--- config.mk ---
export PLATFORM = asap7
export DESIGN_NAME = jmbl_pair_counter_gen
export DESIGN_NICKNAME = d
export VERILOG_FILES = /design/src/rtl/jmbl_pair_counter_gen.sv
export SDC_FILE = /design/constraint.sdc
export NUM_CORES = 1
export LEC_CHECK = 0
export BUFFER_PORTS_ARGS = -buffer_cell BUFx4_ASAP7_75t_R
export CORE_MARGIN = 3
export CORE_UTILIZATION = 45
export CORNER = BC
export CTS_BUF_LIST = BUFx8_ASAP7_75t_R
export DETAILED_ROUTE_END_ITERATION = 10
export HOLD_SLACK_MARGIN = 8.0
export PLACE_DENSITY = 0.69
export SLEW_MARGIN = 25
export SYNTH_ARGS = -nofsm -noshare
export SYNTH_HDL_FRONTEND = slang
export SYNTH_SLANG_ARGS = --single-unit
--- constraint.sdc ---
# times in ps, capacitances in fF
create_clock -name clk -period 210 [get_ports clk]
set_input_delay 31.5 -clock clk [delete_from_list [all_inputs] [get_ports clk]]
set_output_delay 31.5 -clock clk [all_outputs]
set_load 5 [all_outputs]
--- src/rtl/jmbl_pair_counter_gen.sv ---
// rtl/jmbl_pair_counter_gen.sv - lockstep x/y counter pair with hold/wrap/bounce end-of-range modes
//
// Purpose:
//   Two W-bit counters x and y that always move by the same delta, so that
//   (x - y) mod 2^W never changes. Counting runs up by a selectable step until
//   x reaches LIMIT. What happens next depends on MODE:
//     0 hold   : park in HOLD with done high until reset
//     1 wrap   : reload the initial values and pulse done for one cycle
//     2 bounce : pulse done, count back down to X_INIT, then count up again
//
// Ports:
//   clk      in   rising-edge clock for all state
//   rst      in   synchronous reset, active-low, overrides everything
//   en       in   advance enable; low freezes x, y and state
//   selector in   step select: 0 -> STEP_A, 1 -> STEP_B
//   x        out  counter x (registered)
//   y        out  counter y (registered)
//   state    out  FSM state: 00 RUN_UP, 01 RUN_DOWN, 10 HOLD
//   done     out  end-of-range indication (registered)

module jmbl_pair_counter_gen #(
  parameter int W      = 11,
  parameter int X_INIT = 2,
  parameter int Y_INIT = 1,
  parameter int STEP_A = 2,
  parameter int STEP_B = 1,
  parameter int LIMIT  = 200,
  parameter int MODE   = 0
) (
  input  logic         clk,
  input  logic         rst,
  input  logic         en,
  input  logic         selector,
  output logic [W-1:0] x,
  output logic [W-1:0] y,
  output logic [1:0]   state,
  output logic         done
);

  typedef enum logic [1:0] {
    RUN_UP   = 2'b00,
    RUN_DOWN = 2'b01,
    HOLD     = 2'b10,
    UNUSED   = 2'b11
  } state_t;

  localparam logic [W-1:0] X0      = W'(X_INIT);
  localparam logic [W-1:0] Y0      = W'(Y_INIT);
  localparam logic [W-1:0] STEP_AW = W'(STEP_A);
  localparam logic [W-1:0] STEP_BW = W'(STEP_B);
  localparam logic [W-1:0] LIMIT_W = W'(LIMIT);

  state_t       cur;
  logic [W-1:0] step;
  logic [W-1:0] room;
  logic [W-1:0] down_delta;

  assign state = cur;
  assign step  = selector ? STEP_BW : STEP_AW;

  // Distance left to X_INIT while counting down; the down step is clamped to it
  // so x lands exactly on X_INIT instead of undershooting.
  assign room       = x - X0;
  assign down_delta = (step < room) ? step : room;

  always_ff @(posedge clk) begin
    if (!rst) begin
      x    <= X0;
      y    <= Y0;
      cur  <= RUN_UP;
      done <= 1'b0;
    end else begin
      // Level part of done: high only while parked in HOLD. The one-cycle
      // pulses for wrap and bounce override this below.
      done <= (cur == HOLD);
      case (cur)
        RUN_UP: begin
          if (en) begin
            if (x < LIMIT_W) begin
              x <= x + step;
              y <= y + step;
            end else if (MODE == 1) begin
              x    <= X0;
              y    <= Y0;
              done <= 1'b1;
            end else if (MODE == 2) begin
              cur  <= RUN_DOWN;
              done <= 1'b1;
            end else begin
              cur  <= HOLD;
              done <= 1'b1;
            end
          end
        end
        RUN_DOWN: begin
          if (en) begin
            if (x > X0) begin
              x <= x - down_delta;
              y <= y - down_delta;
            end else begin
              cur <= RUN_UP;
            end
          end
        end
        HOLD: begin
          // Absorbing: only reset leaves this state.
        end
        default: begin
          // Unused encoding recovers to RUN_UP without touching the counters.
          cur  <= RUN_UP;
          done <= 1'b0;
        end
      endcase
    end
  end

endmodule

---- After elaboration in Yosys (flattened, before gate mapping) ----
Cells that the tools add are included.
word-level totals
  logic and storage cells ................. 45
  output and inout bits ................... 25
  flip-flop bits (word level) ............. 25
  bits of input ports ..................... 4
operators by class
  magnitude comparators ................... 3
  multiplexer cells ....................... 20
  add/sub/neg operators ................... 5
  bitwise operators ....................... 1
  reductions and logical operators ........ 4
  equal/unequal tests ..................... 8
operators by type and width
  kind                   number
  $mux 11                9
  $pmux 11 s2            2
  $add 11x2->11          2
  $sub 11x11->11         2
  $ne 2x2->1 const B     6
  $gt 11x2->1 const B    1
  $lt 11x8->1 const B    1
  $lt 2x11->1            1
  $sub 11x2->11 const B  1
  $mux 2                 5
  $reduce_and 5->1       2
  $pmux 2 s3             1
  $eq 2x1->1 const B     1
  $eq 2x2->1 const B     1
  $logic_not 2->1        1
  $mux 1                 2
  $pmux 1 s2             1
  $reduce_bool 2->1      1
  $not 1->1              1

---- Logic depth before layout (Yosys ltp) ----
Gate-level depths: netlist of the first run.
  word-level depth ........................ 7
  mapped depth ............................ 5
  gate-level depth less buffers ........... 4

---- Worst setup path after synthesis of the first run ----
Ideal clock, no wire load.
  path type ............................... register to register
  start ................................... reg x[4]
  end ..................................... reg x[7]
  library setup time ...................... 13.6 ps
  arrival time ............................ 153.7 ps
  setup slack ............................. 42.7 ps
  data required time ...................... 196.4 ps
  cell stages (with the launch flop) ...... 6
  cells stage by stage .................... DFFHQNx1 AND3x1 OAI21x1 BUFx6f OR5x1 AOI21x1
on the way
  longest elaborated chain between the ends .. 7
  elaborated cells between the ends (all ways) .. 15
  classes of those cells .................. add/sub: 3; order compare: 3; eq/ne: 2; mux: 6; reduce/logical: 1
RTL lines
  item                    line  RTL
  start, declared         34    output logic [W-1:0] x,
  start signal, assigned  80    x <= x + step;
  start signal, assigned  98    x <= x - down_delta;
  $sub 11x2->11           63    assign room = x - X0;
  $lt 2x11->1             64    assign down_delta = (step < room) ? step : room;
  $mux 11                 64
  $sub 11x11->11          98
  $mux 11                 97    if (x > X0) begin
  $mux 11                 96    if (en) begin
  $pmux 11 s2             76    case (cur)
Parallel ways exist; a longest one is shown, timed or not. The select of a mux whose other input is x is not followed.
A chain may end at the register's enable or synchronous reset.

---- Worst setup path after layout of the first run ----
  start ................................... reg x[3]
  end ..................................... reg y[9]
on the way
  longest elaborated chain between the ends .. 7
  elaborated cells between the ends (all ways) .. 12
  classes of those cells .................. add/sub: 2; order compare: 3; eq/ne: 2; mux: 4; reduce/logical: 1
RTL lines
  item                  line  RTL
  $sub 11x2->11         63
  $lt 2x11->1           64
  $mux 11               64
  $sub 11x11->11        99    y <= y - down_delta;
  $mux 11               97
  $mux 11               96
  $pmux 11 s2           76
  end signal, assigned  81    y <= y + step;
  end signal, assigned  99
  end, declared         35    output logic [W-1:0] y,
Parallel ways exist; a longest one is shown, timed or not. The select of a mux whose other input is x is not followed.

==> results.toml, run 1 <==
[pwr]
pwr-share-comb_pct = 14.5
p_clk_share_pct = 33.3
cellInternalPower_uw = 266
switching_pwr_uw = 84.9
power-per-cell-area_nw_per_um2 = 16200
seq_power_share_pct = 52.2
total_power_uw = 351
switch_share_pct = 24.2
p_leak_nw = 13.6
power.ir.vdd_worst_uv = 5070

[route]
route.m3.wl_um = 157
drt-initial-drc-count = 58
number_of_remaining_drc_errors = 0
route.detailed.vias_per_inst = 5.80
detail-route-antenna-nets = 0
wl_um = 340
drt-m2-wl_um = 117
vias = 1200
dr_wl_cell_um = 1.64
pre_antenna_drt_iters = 4
m4_length_um = 44

[clocking]
cts_made_buffers = 3
postCtsSetupBuffers = 0
ctsResizeCount = 0
count_of_hold_buffers_inserted_by_post_cts_repair = 0
clockBufferDepth = 2
tritoncts = "built"
cts-root-buf = "BUFx8_ASAP7_75t_R"
htree_num_levels = 1
cts.sink_count = 24
worst_skew_pair.late_latency_ps = 34
clock_slew_seen_by_the_registers_of_the_worst_setup_and_hold_paths_ps = 12

[cells_and_area]
fillerInstances = 206
fin_util_pct = 59.3
syn_to_final_growth_pct = 25.2
antenna_cells = 0
layout.cells.non_filler = 207
fraction_of_layout_instances_using_a_drive_strength_above_1_pct = 35.0
num-nets-final = 169
stdcell_area_sq_um = 21.7

[synthesis]
syn-instance-count = 136
synth_area_sq_um = 17.3
synth_fp_nets = 140
cell_type_with_the_largest_total_area_after_synthesis = "DFFHQNx1_ASAP7_75t_R"
synth_warnings = 1
ys_seq_elements = 24
post_synth_cell_types = 25
synth_top_cell_area_share_pct = 40.4
synth_async_sr_flop_share_pct = 0
yosysSeqAreaShare_pct = 40.4
yosys-top-cells-area = "DFFHQNx1_ASAP7_75t_R (40%), OAI21x1_ASAP7_75t_R (6.7%), INVx1_ASAP7_75t_R (6.6%)"
avgSynthCellArea_sq_um = 0.127
ys.flop_type = "DFFHQNx1_ASAP7_75t_R"

[worst_setup_path]
critical_path_arrival_ps = 204
worst_setup_path_start_kind = "register"
worstPathRequired_ps = 234
timing.critical_path.fanout_max = 11
critical_path.endpoint_type = "register"
crit_type = "reg2reg"

[timing]
setup_repair_after_global_routing_missed_its_margin = "no"
final_critical_path_setup_slack_ps = 29.9
slew_headroom_pct = 79.8
timing.hold.ws_ps = 18.8
fin_worst_skew_ps = 1.45
fin_setup_tns_ps = 0
period_needed_ps = 180
fmaxAchievable_ghz = 5.55
timing_worst_slew_pin_value_ps = 64.6
layout_worst_path_cycle_share_pct = 85.7
final_max_slew_viol_count = 0
final_setup_violating_endpoints = 0
final-hold-violation-count = 0

[floorplan]
die_area_sq_um = 149
floorplan.io_pins = 29
coreArea_sq_um = 36.6
die_w_um = 12.2
floorplan.rows = 22
floorplan.initialDensity_pct = 47.3
die_h_um = 12.2

[min_path]
worst_hold_path_type = "in2reg"

[grt]
grt_use_total_pct = 2.81
vias_in_the_first_global_route = 1147
grt_pass1_wl_um = 548
global_route.overflow_total = 0
largest_net_degree_at_the_start_of_global_routing = 21

[place]
dp_slack_ps = 27.3
placed_standard_cell_area_sq_um = 21.1
io_buf_count = 27
place.gp.congestion = 0.483
dp.cells = 204
place.detailed.hpwl_um = 282

[run]
max_cap_viols = 0

[run_status]
status = "finished, final reports clean"
[cell usage in the layout (no fill, tap or decap)]
master                synthesis  routed
AND2x2_ASAP7_75t_R            9       9
AND3x1_ASAP7_75t_R            8       8
AND5x2_ASAP7_75t_R            1       1
AO211x2_ASAP7_75t_R           1       1
AO21x1_ASAP7_75t_R            6       6
AO31x2_ASAP7_75t_R            1       1
AOI211x1_ASAP7_75t_R          2       2
AOI21x1_ASAP7_75t_R           7       7
BUFx3_ASAP7_75t_R             1       2
BUFx4_ASAP7_75t_R             0      27
BUFx6f_ASAP7_75t_R            1       1
BUFx8_ASAP7_75t_R             0       3
DFFHQNx1_ASAP7_75t_R         24      24
INVx1_ASAP7_75t_R            26      26
NAND2x1_ASAP7_75t_R           1       1
NOR2x1_ASAP7_75t_R            4       4
NOR3x1_ASAP7_75t_R            1       1
OA211x2_ASAP7_75t_R           3       3
OA21x2_ASAP7_75t_R            5       5
OAI21x1_ASAP7_75t_R          10      10
OR2x2_ASAP7_75t_R             2       2
OR3x1_ASAP7_75t_R             9       9
OR4x1_ASAP7_75t_R             4       4
OR5x1_ASAP7_75t_R             3       3
TIELOx1_ASAP7_75t_R           1       1
XNOR2x2_ASAP7_75t_R           2       2
[layer usage]
| metal | GRT usage [%] | share of wire (%) | vias up |
|---|---|---|---|
| M6 | 0 | 0 | 0 |
| M5 | 1.19 | 5.9 | 0 |
| M3 | 5.32 | 46 | 56 |
| M1 | - | - | 508 |
| M2 | 5.08 | 34 | 620 |
| M7 | 0 | 0 | - |
| M4 | 2.23 | 13 | 16 |
[registers in the layout, summed over array words and instances, names as in the netlist]
| signal | cells |
|---|---|
| x | 11 |
| y | 11 |
| done | 1 |
| state | 1 |
[area by class of cell]
class                   count  area (sq um)  share of cell area, %
repair buffers             30          3.08                   14.2
clock buffers               3         0.525                   2.42
well taps                  44          1.28                   5.92
multi-input cells          79          8.60                   39.7
inverters                  26          1.14                   5.25
tie cells                   1        0.0437                  0.202
flip-flops and latches     24          7.00                   32.3
[worst max-delay path, cell delays in order, from the launching register on]
cell                  delay (ps)
DFFHQNx1_ASAP7_75t_R          48
AND3x1_ASAP7_75t_R            31
OAI21x1_ASAP7_75t_R           29
BUFx3_ASAP7_75t_R             27
OR3x1_ASAP7_75t_R             23
AOI21x1_ASAP7_75t_R            9
[power groups by stage]
stage / sequential (mW) / combinational (mW) / clock, mW
CTS: 0.183 / 0.0515 / 0.119
global placement: 0.189 / 0.0510 / 0
floorplan: 0.188 / 0.0397 / 0
detailed placement: 0.189 / 0.0514 / 0
global route: 0.184 / 0.0530 / 0.125
finish: 0.183 / 0.0508 / 0.117
[cell families (layout without fill, tap and decap cells)]
kind of cell / count (synthesis) / after routing / share of synthesized area (%)
simple gates: 42 / 42 / 23.7
compound gates: 35 / 35 / 24.2
buf+inv: 32 / 59 / 9.60
flops: 24 / 24 / 40.4
xor+xnor: 2 / 2 / 1.85
other cells: 1 / 1 / 0.253
[path summary, 6_finish.rpt]
check,start,endpoint,slack (ps),depth (start not counted)
worst max-delay path,x[3],y[9],30,5
worst max register to register,x[3],y[9],30,5
worst min register to register,x[7],x[7],39,1
worst min-delay path,rst,x[1],19,2
[synthesized netlist by cell type, types with 3 or more instances]
library cell / instances
AOI21x1_ASAP7_75t_R: 7
OA21x2_ASAP7_75t_R: 5
OA211x2_ASAP7_75t_R: 3
NOR2x1_ASAP7_75t_R: 4
OR5x1_ASAP7_75t_R: 3
OAI21x1_ASAP7_75t_R: 10
INVx1_ASAP7_75t_R: 26
AND2x2_ASAP7_75t_R: 9
OR3x1_ASAP7_75t_R: 9
OR4x1_ASAP7_75t_R: 4
BUFx2_ASAP7_75t_R: 4
AND3x1_ASAP7_75t_R: 8
DFFHQNx1_ASAP7_75t_R: 24
AO21x1_ASAP7_75t_R: 6
Note: power is estimated with default switching activity, not from simulation.
==> run 2: changes to the inputs <==
Clock period 210 ps to 170 ps, I/O delays scaled along.
==> run 2 against run 1 <==
  * Highest routed layer unchanged
  * Design area up 8.7%
  * Clock skew up 0.21 ps
  * Largest power group unchanged
  * Die area unchanged
  * Sequential share of layout area down 2.6 points
==> results.toml, run 2 (synthesis results as in run 1) <==
[worst_setup_path]
worst_setup_path_start_kind = "register"
rr_worst_depth = 5
worstPathRequired_ps = 193
biggest_cell_delay_along_the_critical_path_ps = 41
critical_path.endpoint_type = "register"
critical_path_arrival_ps = 190
crit_type = "reg2reg"
worstSetupPathDepth = 5
worstPathCellList = "AND5x2, OAI21x1, BUFx6f, OR4x1, AOI21x1"
timing.critical_path.slowest_stage_cell = "DFFHQNx1_ASAP7_75t_R"
timing.critical_path.fanout_max = 10
critPathBufInv = 1
path_delay_family = "simple AND/OR/NAND/NOR gates"

[cells_and_area]
stdcell_area_sq_um = 23.6
antenna_cells = 0
layout.cells.non_filler = 227
fillerInstances = 191
layout_commonest_cell = "BUFx4_ASAP7_75t_R"
mostFrequentLayoutCells = "BUFx4_ASAP7_75t_R (27), INVx1_ASAP7_75t_R (26), DFFHQNx1_ASAP7_75t_R (24), BUFx3_ASAP7_75t_R (20), OAI21x1_ASAP7_75t_R (10)"
fraction_of_layout_instances_using_a_drive_strength_above_1_pct = 42.1
num-nets-final = 188
fin_util_pct = 64.4
syn_to_final_growth_pct = 36.1
reg.largest.list = "x: 11 flops, y: 11 flops"

[min_path]
holdPathStages = 2
worst_hold_path_type = "in2reg"

[run]
max_cap_viols = 0

[floorplan]
die_h_um = 12.2
floorplan.rows = 22
die_area_sq_um = 149
floorplan.io_pins = 29
floorplan.initialDensity_pct = 47.3
coreArea_sq_um = 36.6
die_w_um = 12.2

[route]
detail-route-antenna-nets = 0
drt-initial-drc-count = 39
vias = 1275
number_of_remaining_drc_errors = 0
pre_antenna_drt_iters = 3
drt-m2-wl_um = 132
highest_layer = "M5"
dr_wl_cell_um = 1.63
route.detailed.vias_per_inst = 5.62
m4_length_um = 44
route.m3.wl_um = 178
wl_um = 370

[clocking]
ctsResizeCount = 0
htree_num_levels = 1
clockBufferDepth = 2
count_of_hold_buffers_inserted_by_post_cts_repair = 0
clock_slew_seen_by_the_registers_of_the_worst_setup_and_hold_paths_ps = 13
cts-root-buf = "BUFx8_ASAP7_75t_R"
cts.sink_count = 24
tritoncts = "built"
worst_skew_pair.late_latency_ps = 35
cts_made_buffers = 3

[timing]
fin_worst_skew_ps = 1.66
final_setup_violating_endpoints = 0
final_max_slew_viol_count = 0
layout_worst_path_cycle_share_pct = 98.1
final_critical_path_setup_slack_ps = 3.28
timing_worst_slew_pin_value_ps = 55.1
fin_setup_tns_ps = 0
fmaxAchievable_ghz = 6.00
setup_repair_after_global_routing_missed_its_margin = "no"
final-hold-violation-count = 0
timing.hold.ws_ps = 12.3
slew_headroom_pct = 82.8
period_needed_ps = 167

[pwr]
total_power_uw = 473
power-per-cell-area_nw_per_um2 = 20100
power.ir.vdd_worst_uv = 5750
p_leak_nw = 16.0

[place]
placed_standard_cell_area_sq_um = 22.5
place.detailed.hpwl_um = 304
io_buf_count = 27
place.gp.congestion = 0.474
dp.cells = 219
dp_slack_ps = 0.0932

[run_status]
status = "finished, final reports clean"

[grt]
global_route.overflow_total = 0
grt_pass1_wl_um = 596
largest_net_degree_at_the_start_of_global_routing = 21
grt_use_total_pct = 3.03
vias_in_the_first_global_route = 1287
## run 2: cell types whose count changed in the layout (fill, tap and decap cells not counted), sizes merged
cell / previous run / this run
BUF: 33 / 53
## run 2: layout make-up
cell class                 instances  area (sq um)  share of cell area (%)
multi-input combinational         79          8.60                    36.5
timing repair buffer              49          4.80                    20.4
inverter                          26          1.14                    4.83
sequential                        24          7.00                    29.7
clock buffer                       4         0.700                    2.97
tap                               44          1.28                    5.45
tie                                1        0.0437                   0.186
## run 2: routing by layer
metal  GRT usage (%)  vias up
M2              5.42      666
M1                 -      547
M4              2.23       16
M6                 0        0
M5             0.973        0
M3              6.14       46
M7                 0        -
## run 2: power by group
group	total [mW]	internal [mW]	switching, mW
Sequential	0.225	0.220	0.00501
Clock	0.175	0.107	0.0682
Combinational	0.0731	0.0352	0.0378
## run 2: worst paths after layout
check                           start   end  slack [ps]
worst min register to register   x[7]  x[7]          46
worst max register to register   x[8]  y[6]           3
worst max-delay path             x[8]  y[6]           3
worst min-delay path              rst  x[1]          12
## run 2: worst reg2reg max path: stages, from the launching register on
cell,delay [ps]
DFFHQNx1_ASAP7_75t_R,41
AND5x2_ASAP7_75t_R,33
OAI21x1_ASAP7_75t_R,20
BUFx6f_ASAP7_75t_R,23
OR4x1_ASAP7_75t_R,28
AOI21x1_ASAP7_75t_R,9
## run 2: timing repair
| item | 4_1_cts | 5_1_grt |
|---|---|---|
| setup endpoints to repair | 1 | 1 |
| pin swaps | 0 | 2 |
| setup buffers | 1 | 3 |
==> run 3: changes to the inputs <==
Clock period 170 ps to 215 ps, I/O delays scaled along.
==> run 3 against run 2 <==
  * Via count decreased by 6.1%
  * Global-route usage decreased by 0.16 points
  * Critical path depth unchanged
  * Flip-flop and latch count unchanged
  * Register-to-register slack improved by 31 ps
==> results.toml, run 3 (synthesis results as in run 1) <==
[run_status]
status = "finished, final reports clean"

[clocking]
tritoncts = "built"
cts.sink_count = 24
htree_num_levels = 1
cts_made_buffers = 3
cts-root-buf = "BUFx8_ASAP7_75t_R"
clock_slew_seen_by_the_registers_of_the_worst_setup_and_hold_paths_ps = 13
postCtsSetupBuffers = 0
worst_skew_pair.late_latency_ps = 35
clockBufferDepth = 2
count_of_hold_buffers_inserted_by_post_cts_repair = 0
ctsResizeCount = 0

[timing]
final_critical_path_setup_slack_ps = 34.2
layout_worst_path_cycle_share_pct = 84.1
fin_setup_tns_ps = 0
fmaxAchievable_ghz = 5.53
fin_worst_skew_ps = 1.93
timing_worst_slew_pin_value_ps = 63.8
final-hold-violation-count = 0
slew_headroom_pct = 80.1
period_needed_ps = 181
final_max_slew_viol_count = 0
final_setup_violating_endpoints = 0
setup_repair_after_global_routing_missed_its_margin = "no"

[grt]
grt_use_total_pct = 2.87
vias_in_the_first_global_route = 1172
grt_pass1_wl_um = 560
global_route.overflow_total = 0
largest_net_degree_at_the_start_of_global_routing = 21

[cells_and_area]
layout.cells.non_filler = 207
mostFrequentLayoutCells = "BUFx4_ASAP7_75t_R (27), INVx1_ASAP7_75t_R (26), DFFHQNx1_ASAP7_75t_R (24), OAI21x1_ASAP7_75t_R (10)"
reg.largest.list = "x: 11 flops, y: 11 flops"
layout_commonest_cell = "BUFx4_ASAP7_75t_R"
syn_to_final_growth_pct = 25.2
num-nets-final = 169
fraction_of_layout_instances_using_a_drive_strength_above_1_pct = 35.0
antenna_cells = 0

[pwr]
p_leak_nw = 13.6
power-per-cell-area_nw_per_um2 = 15900
power.ir.vdd_worst_uv = 4460

[place]
dp.cells = 204
place.detailed.hpwl_um = 287
place.gp.congestion = 0.481
io_buf_count = 27
dp_slack_ps = 32.4

[worst_setup_path]
worst_setup_path_start_kind = "register"
crit_type = "reg2reg"
timing.critical_path.fanout_max = 11
timing.rr.end = "y[9]"
rr_worst_depth = 5
startpoint_of_the_worst_slack_reg_to_reg_timing_path = "x[3]"
critical_path.endpoint_type = "register"
worstPathCellList = "AND3x1, OAI21x1, BUFx3, OR3x1, AOI21x1"
worstPathRequired_ps = 239
biggest_cell_delay_along_the_critical_path_ps = 49
timing.critical_path.slowest_stage_cell = "DFFHQNx1_ASAP7_75t_R"
critical_path_arrival_ps = 205
setup.reg_to_reg.worst_slack_ps = 34

[floorplan]
floorplan.rows = 22
floorplan.initialDensity_pct = 47.3
die_area_sq_um = 149
floorplan.io_pins = 29
coreArea_sq_um = 36.6
die_w_um = 12.2
die_h_um = 12.2

[min_path]
worst_hold_path.endpoint = "y[0]"
holdPathStages = 2
startpoint_of_the_most_critical_hold_path = "rst"
worst_hold_path_type = "in2reg"

[route]
m4_length_um = 42
detail-route-antenna-nets = 0
route.m3.wl_um = 155
number_of_remaining_drc_errors = 0
drt-initial-drc-count = 34
wl_um = 343
drt-m2-wl_um = 122
pre_antenna_drt_iters = 2
route.detailed.vias_per_inst = 5.78
dr_wl_cell_um = 1.66
vias = 1197

[run]
max_cap_viols = 0
## run 3: cell type report
class	instances	area, sq um
Clock buffer	3	0.525
Fill cell	211	14.9
Inverter	26	1.14
Multi-Input combinational cell	79	8.60
Sequential cell	24	7.00
Tap cell	44	1.28
Tie cell	1	0.0437
Timing Repair Buffer	30	3.08
## run 3: metal layers
metal | vias to the layer above | share of wire (%) | track usage [%]
M1 | 508 | - | -
M2 | 619 | 36 | 5.47
M3 | 52 | 45 | 5.38
M4 | 18 | 12 | 1.99
M5 | 0 | 6.4 | 1.27
M6 | 0 | 0 | 0
M7 | - | 0 | 0
## run 3: power breakdown
group | internal, mW | leakage, nW | switching, mW
clock network | 0.0636 | 0.457 | 0.0521
registers | 0.174 | 3.88 | 0.00488
logic | 0.0221 | 9.23 | 0.0275
total | 0.260 | 13.6 | 0.0844
## run 3: worst max-delay path by stage
stage / start / endpoint
after floorplan: x[4] / x[7]
after global placement: en / x[3]
after detailed placement: en / x[3]
after CTS: x[3] / y[9]
after global routing: x[3] / y[9]
final: x[3] / y[9]
## run 3: critical path, delay by kind of cell (launching register included)
| family | cells | cell delay (ps) |
|---|---|---|
| buf+inv | 1 | 27 |
| compound gates | 2 | 37 |
| flops | 1 | 49 |
| simple gates | 2 | 55 |
## run 3: stage by stage
step	instance area, sq um	hold WS (ps)	utilization (%)	power (mW)
final	21.7	20.1	59.3	0.344
after global routing	21.7	20.1	59.3	0.354
after CTS	21.7	18.9	59.3	0.347
after detailed placement	21.1	39.5	57.8	0.235
after global placement	21.1	39.2	57.8	0.234
after floorplan	17.3	36.9	-	0.223
